`src/rtl/pipe_pkg.sv`:
```
// Shared definitions for the pipeline stage register: occupancy state
// encoding, the default NOP payload and a small helper on the state.
package pipe_pkg;

    // Occupancy of the stage: nothing held, main entry held, main and skid held.
    typedef logic [1:0] state_t;

    localparam state_t ST_EMPTY = 2'd0;
    localparam state_t ST_ONE   = 2'd1;
    localparam state_t ST_TWO   = 2'd2;

    // Default bubble instruction injected when the stage is empty or flushed.
    localparam logic [31:0] NOP_INSTR = 32'h0000_0000;

    // The stage refuses new input only when both slots are occupied.
    function automatic logic state_is_full(input state_t s);
        return (s == ST_TWO);
    endfunction

endpackage

```
`src/rtl/pipe_slot.sv`:
```
// One payload register of the stage (instruction, PC+4 and a valid bit).
// A clear returns the slot to the NOP bubble; clear wins over load, and a
// slot that is neither cleared nor loaded keeps its contents.
module pipe_slot #(
    parameter int                 DATA_W    = 32,
    parameter int                 PC_W      = 32,
    parameter logic [DATA_W-1:0]  NOP_VALUE = {DATA_W{1'b0}}
) (
    input  logic              CLK,
    input  logic              RESET,
    input  logic              load,
    input  logic              clear,
    input  logic [DATA_W-1:0] load_instr,
    input  logic [PC_W-1:0]   load_pc4,
    output logic              valid,
    output logic [DATA_W-1:0] instr,
    output logic [PC_W-1:0]   pc4
);

    // Slot contents: bubble on reset/clear, capture on load, otherwise hold.
    always_ff @(posedge CLK) begin
        if (RESET || clear) begin
            valid <= 1'b0;
            instr <= NOP_VALUE;
            pc4   <= '0;
        end else if (load) begin
            valid <= 1'b1;
            instr <= load_instr;
            pc4   <= load_pc4;
        end
    end

endmodule

```
`src/rtl/pipe_stage_reg.sv`:
```
// Pipeline stage register with valid/ready handshake, a skid slot that keeps
// full throughput under backpressure, a hazard stall and a flush that injects
// a NOP and pulses out_flushed for one cycle.
// Optional build macro PIPE_STAGE_PERF_EN adds saturating stall/flush counters.
module pipe_stage_reg
    import pipe_pkg::*;
#(
    parameter int                 DATA_W    = 32,
    parameter int                 PC_W      = 32,
    parameter logic [DATA_W-1:0]  NOP_VALUE = {DATA_W{1'b0}}
`ifdef PIPE_STAGE_PERF_EN
    ,
    parameter int                 CNT_W     = 16
`endif
) (
    input  logic              CLK,
    input  logic              RESET,
    input  logic              in_valid,
    output logic              in_ready,
    input  logic [DATA_W-1:0] in_instr,
    input  logic [PC_W-1:0]   in_pc4,
    input  logic              stall,
    input  logic              flush,
    output logic              out_valid,
    input  logic              out_ready,
    output logic [DATA_W-1:0] out_instr,
    output logic [PC_W-1:0]   out_pc4,
    output logic              out_flushed
`ifdef PIPE_STAGE_PERF_EN
    ,
    output logic [CNT_W-1:0]  stall_cnt,
    output logic [CNT_W-1:0]  flush_cnt
`endif
);

    state_t            state;
    state_t            state_next;
    logic              acc_in;
    logic              acc_out;

    logic              main_load;
    logic              main_clear;
    logic              main_from_skid;
    logic [DATA_W-1:0] main_load_instr;
    logic [PC_W-1:0]   main_load_pc4;

    logic              skid_load;
    logic              skid_clear;
    logic              skid_valid;
    logic [DATA_W-1:0] skid_instr;
    logic [PC_W-1:0]   skid_pc4;

    logic              in_ready_q;
    logic              flushed_q;

    assign acc_in  = in_valid & in_ready_q;
    assign acc_out = out_valid & out_ready & ~stall;

    // Decide the next occupancy and which slot moves where; flush overrides all.
    always_comb begin
        state_next     = state;
        main_load      = 1'b0;
        main_clear     = 1'b0;
        main_from_skid = 1'b0;
        skid_load      = 1'b0;
        skid_clear     = 1'b0;

        if (flush) begin
            state_next = ST_EMPTY;
            main_clear = 1'b1;
            skid_clear = 1'b1;
        end else begin
            case (state)
                ST_EMPTY: begin
                    if (acc_in) begin
                        main_load  = 1'b1;
                        state_next = ST_ONE;
                    end
                end
                ST_ONE: begin
                    if (acc_in && acc_out) begin
                        main_load  = 1'b1;
                    end else if (acc_out) begin
                        main_clear = 1'b1;
                        state_next = ST_EMPTY;
                    end else if (acc_in) begin
                        skid_load  = 1'b1;
                        state_next = ST_TWO;
                    end
                end
                ST_TWO: begin
                    if (acc_out) begin
                        main_load      = 1'b1;
                        main_from_skid = 1'b1;
                        skid_clear     = 1'b1;
                        state_next     = ST_ONE;
                    end
                end
                default: begin
                    state_next = ST_EMPTY;
                    main_clear = 1'b1;
                    skid_clear = 1'b1;
                end
            endcase
        end
    end

    // The main slot refills from skid when draining a full stage, else from input.
    always_comb begin
        main_load_instr = in_instr;
        main_load_pc4   = in_pc4;
        if (main_from_skid) begin
            main_load_instr = skid_instr;
            main_load_pc4   = skid_pc4;
        end
    end

    // Occupancy state, registered ready and the post-flush marker.
    always_ff @(posedge CLK) begin
        if (RESET) begin
            state      <= ST_EMPTY;
            in_ready_q <= 1'b1;
            flushed_q  <= 1'b0;
        end else begin
            state      <= state_next;
            in_ready_q <= ~state_is_full(state_next);
            flushed_q  <= flush;
        end
    end

    pipe_slot #(
        .DATA_W    (DATA_W),
        .PC_W      (PC_W),
        .NOP_VALUE (NOP_VALUE)
    ) u_main (
        .CLK        (CLK),
        .RESET      (RESET),
        .load       (main_load),
        .clear      (main_clear),
        .load_instr (main_load_instr),
        .load_pc4   (main_load_pc4),
        .valid      (out_valid),
        .instr      (out_instr),
        .pc4        (out_pc4)
    );

    pipe_slot #(
        .DATA_W    (DATA_W),
        .PC_W      (PC_W),
        .NOP_VALUE (NOP_VALUE)
    ) u_skid (
        .CLK        (CLK),
        .RESET      (RESET),
        .load       (skid_load),
        .clear      (skid_clear),
        .load_instr (in_instr),
        .load_pc4   (in_pc4),
        .valid      (skid_valid),
        .instr      (skid_instr),
        .pc4        (skid_pc4)
    );

    assign in_ready    = in_ready_q;
    assign out_flushed = flushed_q;

`ifdef PIPE_STAGE_PERF_EN
    localparam logic [CNT_W-1:0] CNT_ONE = {{(CNT_W-1){1'b0}}, 1'b1};

    // Saturating counts of stalled-valid cycles and flush cycles.
    always_ff @(posedge CLK) begin
        if (RESET) begin
            stall_cnt <= '0;
            flush_cnt <= '0;
        end else begin
            if (out_valid && stall && (stall_cnt != {CNT_W{1'b1}})) begin
                stall_cnt <= stall_cnt + CNT_ONE;
            end
            if (flush && (flush_cnt != {CNT_W{1'b1}})) begin
                flush_cnt <= flush_cnt + CNT_ONE;
            end
        end
    end
`endif

endmodule

```
`config.mk`:
```
export PLATFORM = ihp-sg13g2
export DESIGN_NAME = pipe_stage_reg
export DESIGN_NICKNAME = d
export VERILOG_FILES = /design/src/rtl/pipe_pkg.sv /design/src/rtl/pipe_slot.sv /design/src/rtl/pipe_stage_reg.sv
export SDC_FILE = /design/constraint.sdc
export NUM_CORES = 1
export LEC_CHECK = 0
export BUFFER_PORTS_ARGS = -buffer_cell sg13g2_buf_4
export CAP_MARGIN = 20
export CORE_UTILIZATION = 30
export CTS_BUF_LIST = sg13g2_buf_8
export DETAILED_ROUTE_END_ITERATION = 8
export GPL_TIMING_DRIVEN = 0
export PLACE_DENSITY = 0.44
export SLEW_MARGIN = 10
export SYNTH_ARGS = -nofsm -noshare
export SYNTH_HDL_FRONTEND = slang
export SYNTH_SLANG_ARGS = --single-unit
```
`constraint.sdc`:
```
create_clock -name CLK -period 2.2 [get_ports CLK]
set_input_delay 0.11 -clock CLK [delete_from_list [all_inputs] [get_ports CLK]]
set_output_delay 0.11 -clock CLK [all_outputs]
set_load 0.02 [all_outputs]
```
# Yosys cells after proc, flatten, opt, wreduce, memory -nomap -nowiden
# Index checks and enable logic that the tools add are counted.
# word_totals
out_inout_bits	67
inputBits	70
register_bits	133
word_cells	47
# op_classes
bitwise_logic	5
n_reduce_logical	6
n_eq_ne	3
n_mux	25
# op_table
cell	n
two-way mux 32 bit	2
two-way mux 1 bit	13
two-way mux 2 bit	6
case mux 2 bit (3 select lines)	1
equality test 2 bit (second input constant)	2
case mux 1 bit (2 select lines)	2
OR reduction 2 bit	2
AND 1 bit	3
case mux 1 bit (3 select lines)	1
equality test 2 x 1 -> 1 bit (second input constant)	1
logical NOT 2 bit	1
logical OR 1 bit	2
inverter 1 bit	2
logical AND 1 bit	1

# Longest topological paths before layout
# Gate-level depths: netlist (run 1).
# logic_depth
depth_word	8
mapped_depth	8
ltp_nobuf	4

# Cells and area by module
# From an unflattened synthesis (run 1), not the netlist that was laid out.
# hier_totals
cells_unflattened	668
area_unflattened_um2	12971.1
# modules_own_cells
module	seq_area_each_um2	n_inst	area_each_um2	cells_per_inst
pipe_slot	3184.3	2	5517.6	282
pipe_stage_reg	196.0	1	1936.0	104

# Worst setup path before layout (run 1)
# No wires, ideal clock.
# synth_timing
kind	flip-flop to flip-flop
from	reg in_ready_q (netlist: in_ready)
to	reg u_main.instr[24]
required_ns	2.062
period_less_slack_ns	1.066
slack_ns	1.134
n_path_buf	3
setup_ns	0.138
path_stages_with_launch	8
arrival_ns	0.928
cell_sequence	dfrbpq_1 -> and2_1 -> buf_4 -> buf_4 -> buf_2 -> and3_1 -> a21oi_1 -> a221oi_1
# synth_via
elab_chain_len	6
elab_cells_between_ends	10
cone_classes	7 x mux; 1 x bitwise; 2 x reduce/logical
# synth_rtl
element	line	text
start: declaration	pipe_stage_reg.sv:53	logic in_ready_q;
start signal: assignment	pipe_stage_reg.sv:126	in_ready_q <= ~state_is_full(state_next);
AND 1 bit *	pipe_stage_reg.sv:56	assign acc_in = in_valid & in_ready_q;
logical AND 1 bit	pipe_stage_reg.sv:81	if (acc_in && acc_out) begin
two-way mux 1 bit	pipe_stage_reg.sv:81	
case mux 1 bit (2 select lines)	pipe_stage_reg.sv:73	case (state)
two-way mux 1 bit	pipe_stage_reg.sv:68	if (flush) begin
logical OR 1 bit	pipe_slot.sv:22	if (RESET || clear) begin
end signal: assignment	pipe_slot.sv:28	instr <= load_instr;
end: declaration	pipe_slot.sv:16	output logic [DATA_W-1:0] instr,
# Mark *: on every way between the ends. The rest lies on a longest branch, timed or not.
# A chain may end at the register's enable or synchronous reset.

# Worst setup path after layout (run 1)
# layout_timing
from	reg u_main.valid
to	reg u_main.pc4[28]
# layout_via
elab_chain_len	7
elab_cells_between_ends	14
cone_classes	10 x mux; 2 x bitwise; 2 x reduce/logical
# layout_rtl
element	line	text
start: declaration	pipe_slot.sv:15	output logic valid,
start signal: assignment	pipe_slot.sv:23	valid <= 1'b0;
start signal: assignment	pipe_slot.sv:27	valid <= 1'b1;
AND 1 bit * (2 in a row)	pipe_stage_reg.sv:57	assign acc_out = out_valid & out_ready & ~stall;
two-way mux 1 bit / logical AND 1 bit (equally long branches)	pipe_stage_reg.sv:83, pipe_stage_reg.sv:92, pipe_stage_reg.sv:81	
two-way mux 1 bit	pipe_stage_reg.sv:81	
case mux 1 bit (2 select lines)	pipe_stage_reg.sv:73	
two-way mux 1 bit	pipe_stage_reg.sv:68	
logical OR 1 bit	pipe_slot.sv:22	
end signal: assignment	pipe_slot.sv:29	pc4 <= load_pc4;
end: declaration	pipe_slot.sv:17	output logic [PC_W-1:0] pc4
# Marks and branches as above.

==> results of run 1 <==
==> metrics by stage <==
| step | cells | setup slack (ns) | instance area [sq um] | utilization [%] |
|---|---|---|---|---|
| 2_1_floorplan | 891 | 1.13 | 13500 | - |
| 3_3_place_gp | 1027 | 0.938 | 15400 | 37.9 |
| 3_5_place_dp | 1106 | 0.375 | 16000 | 39.3 |
| 4_1_cts | 1226 | 0.370 | 18300 | 44.8 |
| 5_1_grt | 1226 | 0.243 | 18300 | 44.8 |
| 6_report | 1226 | 0.374 | 18300 | 44.8 |
==> kinds of logic after synthesis <==
kind of cell | Yosys count | share of synthesized area (%)
buffers and inverters | 150 | 10.4
AND/OR/NAND/NOR | 215 | 15.8
other | 1 | 0.0580
AO/OA/AOI/OAI | 260 | 21.6
flip-flops | 133 | 52.1
==> routing by layer <==
layer   wire [um]  global-route usage [%]
Metal2      18500                    19.8
Metal3      16100                    13.4
Metal4        336                  0.0763
Metal5         32                       0
==> where the power goes <==
| group | switching (mW) | internal (mW) |
|---|---|---|
| logic | 0.244 | 0.239 |
| registers | 0.0127 | 3.32 |
| clock network | 0.834 | 1.63 |
| total | 1.09 | 5.19 |
==> placed cells by master (no fill, tap or decap) <==
cell type	Yosys	layout
nand2b_1	2	2
tiehi	1	133
dfrbpq_1	133	133
and4_1	2	2
and3_1	65	65
or3_1	2	2
nand4_1	1	1
nor3_2	1	1
nand3b_1	1	1
buf_8	4	53
nor2_2	1	1
nor2_1	1	1
nand2_1	132	132
nor2b_1	2	2
o21ai_1	67	67
a221oi_1	64	64
nand3_1	2	2
buf_1	11	90
a21oi_1	129	129
buf_2	42	42
and2_1	3	3
dlygate4sd3_1	0	66
inv_1	67	72
buf_4	26	162
==> area by class of cell <==
cell class	count	area, sq um
Timing Repair Buffer	281	3630
Tie cell	133	965
Multi-Input combinational cell	475	4680
Clock inverter	5	27.2
Fill cell	2542	22500
Inverter	67	365
Clock buffer	49	1160
Sequential cell	133	6520
Buffer	83	933
==> critical path: stages, from the launching register on <==
cell and delay, ns:
dfrbpq_1 0.19, nand3b_1 0.09, buf_4 0.10, buf_1 0.15, nor3_2 0.15, buf_8 0.11, buf_1 0.26, buf_4 0.19
buf_1 0.21, a21oi_1 0.08, a221oi_1 0.14
==> final timing paths <==
check,from,endpoint,cells past startpoint
min,flush,in_ready,3
max reg2reg,u_main.valid,u_main.pc4[28],10
min reg2reg,u_skid.pc4[13],u_skid.pc4[13],2
max,u_main.valid,u_main.pc4[28],10
==> state kept, by name (all words and copies together), names as in the netlist <==
register	count
state	2
u_main.pc4	32
out_flushed	1
u_main.valid	1
u_skid.pc4	32
in_ready	1
u_skid.instr	32
u_main.instr	32
==> flow_summary_export.csv, run 1 <==
group,metric,value,unit
pwr,ir_drop,6.47,mV
critical_path,critPathArrivalTime,1.98,ns
worst_hold_path,holdCritPathClass,"input pin to flip-flop",
clock_tree,cts_setup_buffers,0,
floorplanning,core,40800,sq um
critical_path,crit_type,"flip-flop to flip-flop",
global_route,grt_usage,8.14,%
clock_tree,hold_buffers,66,
drt,drtIter0Drc,267,
flow_run,cap_violations,0,
place,place_hpwl,26700,um
pwr,finalPower,6.28,mW
drt,drc,0,
synthesis,synth_area_leaders,"dfrbpq_1, a21oi_1, nand2_1",
drt,vias,6702,
critical_path,endpoint_kind,"flip-flop",
critical_path,critPathMaxFanout,8,
synthesis,synthesis.area,12500,sq um
synthesis,ys.flop_type,"dfrbpq_1",
synthesis,ys_ff_latch,133,
run_status,outcome,"finished, violations left",
synthesis,ys_types,23,
timing,relSlewSlack,87.9,%
critical_path,worstPathRequired,2.36,ns
final_layout,n_antenna_cell,0,
synthesis,syn-instance-count,759,
global_route,grt_pass1_vias,7302,
global_route,grt_pass1_wl,52600,um
clock_tree,clkTransAtPathRegs,0.02,ns
synthesis,seq_area_frac_synth,52.1,%
floorplanning,die_w,239,um
drt,via_per_inst,5.47,
timing,grt_setup_unrepaired,"false",
clock_tree,htree_num_levels,5,
floorplanning,die_area,57200,sq um
place,place_congestion,0.509,
pwr,p_leak,1510,nW
final_layout,layout-drive-gt1-share,21.1,%
timing,finalHoldViolCount,0,
timing,fin_skew,0.00677,ns
clock_tree,cts_buffer_depth,3,
timing,fin_crit,1.83,ns
floorplanning,die_y,239,um
clock_tree,clock_sinks,133,
synthesis,synth_top_area_share,52.1,%
pwr,p_per_area,344,nW/um^2
global_route,grt_start_max_net_pins,17,
timing,fmax,548,MHz
timing,slew_violations,0,
clock_tree,cts_made_buffers,49,
clock_tree,cts_root_buf,"buf_8",
floorplanning,tapCellCount,0,
drt,wl_per_cell,28.5,um
floorplanning,initial_core_util,30.7,%
final_layout,area_growth,46.1,%
floorplanning,num_rows,53,
final_layout,num-nets-final,1293,
critical_path,r2r_setup_slack,0.37,ns
synthesis,synth_area_leader_cell,"dfrbpq_1",
drt,drt-total-wl,35000,um
floorplanning,io_pins,137,
synthesis,synth.avg_cell_area,16.5,sq um
drt,final_antenna_net_count,0,
drt,first_pass_iters,4,
timing,tightest_slew,0.304,ns
place,portBuffers,136,
timing,finalSetupTns,0,ns
global_route,antenna_found_initial,0,
critical_path,critPathLaunchType,"flip-flop",
clock_tree,cts_resized,0,
synthesis,yosysWarnings,1,
clock_tree,clk_latency,0.30,ns
timing,setup_viol,0,
timing,drv_fanout,1,
timing,fin_crit_sh,83.0,%
run_status,failed_checks,"fanout limit",
synthesis,netlist_top_cells_count,"dfrbpq_1, nand2_1, a21oi_1",
global_route,overflow,0,
synthesis,synth.most_common_cell,"dfrbpq_1",
clock_tree,cts_tree,"done",
timing,timing.hold.ws,0.101,ns
(Power assumes the default switching activity.)
==> run 2, diff against run 1 <==
- clock period: 2.2 -> 1.8 ns (I/O delays scaled with it)
==> run 2 against run 1 <==
Against the previous run: the run still ends with fanout limit unresolved; design area about the same; cell count unchanged; register-to-register slack worse by 0.23 ns; critical path type unchanged; critical path depth unchanged; largest cell class unchanged; die area unchanged; wire length down 0.19%; sequential share of layout area about the same; hold slack worse by 0.021 ns.
==> flow_summary_export.csv, run 2 (synthesis results as in run 1) <==
group,metric,value,unit
critical_path,r2r-start,"u_main.valid",
global_route,antenna_found_initial,0,
clock_tree,cts_root_buf,"buf_8",
drt,vias,6684,
drt,first_pass_iters,4,
place,place_inst,1106,
drt,via_per_inst,5.45,
final_layout,final_core_util,44.9,%
drt,drc,0,
timing,fmax,604,MHz
final_layout,instances_no_fill,1226,
clock_tree,cts_buffer_depth,3,
run_status,failed_checks,"fanout limit",
global_route,overflow,0,
clock_tree,htree_num_levels,5,
clock_tree,cts_tree,"done",
critical_path,critPathMaxFanout,8,
critical_path,cpPeakStageDelay,0.19,ns
pwr,p_leak,1510,nW
timing,fin_crit_sh,92.0,%
timing,drv_fanout,1,
drt,final_antenna_net_count,0,
clock_tree,clock_sinks,133,
timing,grt_setup_unrepaired,"false",
timing,fin_skew,0.00657,ns
final_layout,layout_commonest_cell,"buf_4",
critical_path,cp-startpoint,"u_main.valid",
final_layout,final_cell_mix,"buf_4, dfrbpq_1, tiehi",
critical_path,cpMaxStageDelayCell,"dfrbpq_1",
clock_tree,clkTransAtPathRegs,0.02,ns
global_route,grt_pass1_vias,7298,
place,place_congestion,0.509,
clock_tree,cts_made_buffers,49,
worst_hold_path,holdCritPathClass,"input pin to flip-flop",
final_layout,area_growth,46.3,%
timing,finalHoldViolCount,0,
timing,fin_crit,1.66,ns
critical_path,rr_worst_depth,10,
critical_path,worstPathRequired,1.96,ns
drt,drtIter0Drc,244,
flow_run,cap_violations,0,
critical_path,critPathArrivalTime,1.81,ns
floorplanning,die_area,57200,sq um
global_route,grt_pass1_wl,52500,um
timing,setup_viol,0,
critical_path,cp-endpoint,"u_main.pc4[29]",
run_status,outcome,"finished, violations left",
critical_path,crit_type,"flip-flop to flip-flop",
global_route,grt_usage,8.14,%
floorplanning,die_w,239,um
clock_tree,clk_latency,0.30,ns
critical_path,critPathLaunchType,"flip-flop",
floorplanning,die_y,239,um
global_route,grt_start_max_net_pins,17,
place,place_hpwl,26700,um
critical_path,endpoint_kind,"flip-flop",
pwr,ir_drop,7.91,mV
floorplanning,initial_core_util,30.7,%
final_layout,layout-drive-gt1-share,21.9,%
floorplanning,tapCellCount,0,
timing,relSlewSlack,88.8,%
final_layout,n_antenna_cell,0,
critical_path,r2r_setup_slack,0.14,ns
clock_tree,cts_setup_buffers,0,
pwr,p_per_area,420,nW/um^2
floorplanning,io_pins,137,
floorplanning,num_rows,53,
timing,slew_violations,0,
floorplanning,core,40800,sq um
timing,tightest_slew,0.280,ns
drt,wl_per_cell,28.5,um
place,portBuffers,136,
critical_path,worstPathCellList,"nand3b_1 -> buf_4 -> buf_1 -> nor3_2 -> buf_8 -> buf_2 -> buf_4 -> buf_1 -> a21oi_1 -> a221oi_1",
final_layout,num-nets-final,1293,
critical_path,reg2reg_to,"u_main.pc4[29]",
drt,drt-total-wl,34900,um
[run 2: changes by cell type in the layout (fill, tap and decap cells not counted)]
cell   before  now
buf_1      90   80
buf_2      42   52
[run 2: worst min path at each step]
stage	cells past startpoint	end	startpoint
CTS	3	in_ready	flush
finish	3	in_ready	flush
global placement	2	out_flushed	RESET
global route	3	in_ready	flush
floorplan	1	out_flushed	RESET
detailed placement	2	out_flushed	RESET
[run 2: layer usage]
metal,routed length [um],global-route usage (%)
Metal2,18400,19.8
Metal3,16000,13.4
Metal4,494,0.0763
Metal5,4,0
[run 2: layout make-up]
cell class,count,area (sq um)
Inverter,67,365
Fill cell,2542,22500
Multi-Input combinational cell,475,4680
Clock buffer,49,1160
Timing Repair Buffer,281,3640
Tie cell,133,965
Clock inverter,5,27.2
Sequential cell,133,6520
Buffer,83,933
[run 2: worst max-delay path: cells and delay by family (launching register included)]
kind / cells / cell delay [ns]
simple gates: 2 / 0.24
buf+inv: 6 / 0.86
compound gates: 2 / 0.22
flops: 1 / 0.19
[run 2: stage by stage]
step	cell area [sq um]	hold WS (ns)	worst slack, ns	TNS, ns	power (mW)
5_1_grt	18300	0.0686	0.00728	0	7.92
3_5_place_dp	16000	0.223	-0.00692	-0.00692	4.60
4_1_cts	18300	0.0602	0.0160	0	7.73
2_1_floorplan	13500	0.143	0.734	0	4.34
6_report	18300	0.0801	0.144	0	7.67
3_3_place_gp	15400	0.220	0.538	0	4.57
[run 2: power breakdown]
part | total, mW | internal [mW] | switching [mW]
combinational | 0.592 | 0.294 | 0.298
sequential | 4.07 | 4.05 | 0.0155
clock | 3.01 | 2.00 | 1.02
total | 7.67 | 6.34 | 1.33
[run 2: repair_timing]
action | 4_1_cts | 5_1_grt
cloned | 0 | 0
hold buffers | 66 | 0
resized for setup | 2 | 8
setup endpoints to repair | 17 | 67
endpoints found under the hold margin | 65 | 0
==> run 3, diff against run 2 <==
- PLACE_DENSITY: 0.44 -> not set
- PLACE_DENSITY_LB_ADDON: not set -> 0.25
- REMOVE_ABC_BUFFERS: not set -> 1
==> run 3 against run 2 <==
Against the previous run: the flow still finishes with violations (fanout limit); via count is 1.5% lower; cell count is 3.0% lower; maximum frequency down 2.3%; sequential power barely moved; core utilization down 0.95 points; largest cell class unchanged.
==> flow_summary_export.csv, run 3 (synthesis results as in run 1) <==
group,metric,value,unit
run_status,outcome,"finished, violations left",
run_status,failed_checks,"fanout limit",
drt,wl_metal3,17200,um
drt,metal2_length,16800,um
critical_path,worstPathRequired,1.94,ns
timing,setup_viol,0,
final_layout,layout-drive-gt1-share,20.8,%
critical_path,path_delay_family,"buffers and inverters",
critical_path,rr_worst_depth,10,
worst_hold_path,hold_depth,3,
pwr,finalPower,7.68,mW
floorplanning,die_w,239,um
timing,slew_violations,0,
final_layout,fill_cells,2492,
drt,routed-wl-metal4,397,um
timing,tightest_slew,0.266,ns
timing,fin_crit,1.69,ns
place,place_congestion,0.509,
clock_tree,cts_buffer_depth,3,
timing,drv_fanout,1,
critical_path,endpoint_kind,"flip-flop",
drt,drtIter0Drc,414,
critical_path,worstPathCellList,"and2_1 -> buf_8 -> buf_4 -> buf_2 -> or3_1 -> nand3_1 -> buf_4 -> buf_1 -> buf_2 -> a221oi_1",
flow_run,cap_violations,0,
final_layout,instances_no_fill,1189,
global_route,grt_pass1_wl,52300,um
floorplanning,initial_core_util,30.7,%
clock_tree,cts_made_buffers,49,
global_route,grt_start_max_net_pins,17,
floorplanning,num_rows,53,
drt,drc,0,
floorplanning,io_pins,137,
clock_tree,htree_num_levels,5,
global_route,antenna_found_initial,0,
timing,fin_crit_sh,94.2,%
place,place_hpwl,25600,um
clock_tree,cts_root_buf,"buf_8",
drt,first_pass_iters,4,
worst_hold_path,min_from,"flush",
critical_path,r2r_setup_slack,0.11,ns
place,place_inst,1071,
drt,wl_per_cell,28.9,um
timing,fin_skew,0.00477,ns
final_layout,layout_commonest_cell,"buf_4",
timing,grt_setup_unrepaired,"false",
critical_path,reg2reg_to,"u_main.instr[18]",
critical_path,worst-path-buf-inv,6,
final_layout,num-nets-final,1256,
critical_path,critPathMaxFanout,8,
worst_hold_path,whs_endpoint,"in_ready",
place,portBuffers,136,
global_route,grt_pass1_vias,7078,
global_route,grt_usage,8.09,%
timing,timing.hold.ws,0.0582,ns
critical_path,cpMaxStageDelayCell,"dfrbpq_1",
drt,via_per_inst,5.54,
floorplanning,core,40800,sq um
drt,final_antenna_net_count,0,
clock_tree,clkTransAtPathRegs,0.03,ns
floorplanning,die_area,57200,sq um
critical_path,critPathArrivalTime,1.84,ns
timing,relSlewSlack,89.4,%
clock_tree,clock_sinks,133,
critical_path,critPathLaunchType,"flip-flop",
final_layout,final_area,17900,sq um
global_route,overflow,0,
critical_path,cp.depth,10,
drt,vias,6584,
timing,finalHoldViolCount,0,
critical_path,cpPeakStageDelay,0.18,ns
critical_path,crit_type,"flip-flop to flip-flop",
final_layout,final_core_util,43.9,%
pwr,p_per_area,429,nW/um^2
pwr,ir_drop,13.3,mV
critical_path,r2r-start,"in_ready",
pwr,p_leak,1540,nW
floorplanning,die_y,239,um
floorplanning,tapCellCount,0,
clock_tree,clk_latency,0.30,ns
clock_tree,cts_tree,"done",
final_layout,n_antenna_cell,0,
worst_hold_path,holdCritPathClass,"input pin to flip-flop",
final_layout,area_growth,43.2,%
final_layout,final_cell_mix,"buf_4, dfrbpq_1, tiehi",
place,placed_area,15400,sq um
timing,fmax,590,MHz
drt,drt-total-wl,34400,um
[run 3: cell count changes in the layout (fill, tap and decap cells not counted)]
cell,before,now
buf_8,53,51
and2_2,0,1
and2_1,3,2
buf_4,162,152
buf_2,52,38
buf_1,80,69
and4_2,0,1
nand2_2,0,2
nand2_1,132,130
and4_1,2,1
[run 3: worst register-to-register path, delay by kind of cell, from the launching register on]
kind,cells,stage delay (ns)
AOI/OAI and AO/OA,1,0.13
buffers and inverters,6,0.86
and+or+nand+nor,3,0.37
DFF,1,0.18
[run 3: report_power, final]
part | switching, mW | total (mW) | internal, mW
Clock | 1.03 | 3.03 | 2.00
Combinational | 0.305 | 0.583 | 0.278
Sequential | 0.0151 | 4.07 | 4.05
Total | 1.35 | 7.68 | 6.33
[run 3: cell type report]
type / count / area [sq um] / area share [%]
Tie cell: 133 / 965 / 5.39
Multi-Input combinational cell: 475 / 4700 / 26.2
Timing Repair Buffer: 327 / 4180 / 23.3
Inverter: 67 / 365 / 2.04
Clock inverter: 5 / 27.2 / 0.152
Sequential cell: 133 / 6520 / 36.4
Clock buffer: 49 / 1160 / 6.46
[run 3: worst max path at each step]
stage	to	startpoint
CTS	u_skid.pc4[10]	state[1]
finish	u_main.instr[18]	in_ready
floorplan	u_skid.instr[0]	in_ready
detailed placement	u_skid.instr[27]	in_ready
global placement	u_skid.instr[19]	in_ready
global route	u_skid.instr[17]	state[1]
[run 3: timing repair]
item                                    4_1_cts  5_1_grt
endpoints found under the setup margin      129       78
hold buffers                                 66        0
pin swaps                                     1        3
gates resized for setup                      44       33
setup buffers                                 1        2
hold endpoints to repair                     65        0
[run 3: per-layer routing]
| layer | global-route usage, % | up-vias | part of all wire, % |
|---|---|---|---|
| Metal2 | 18.2 | 3025 | 49 |
| Metal3 | 14.5 | 73 | 50 |
| Metal4 | 0.0687 | 0 | 1.2 |
| Metal5 | 0 | - | 0 |
| Metal1 | - | 3486 | - |
[run 3: per-stage QoR]
step | setup slack, ns | setup TNS [ns]
after floorplan | -1.22 | -150.29
after global placement | -3.92 | -451.60
after detailed placement | -0.652 | -47.15
after CTS | -0.000789 | -0.000789
after global routing | 0.000812 | 0
final | 0.105 | 0
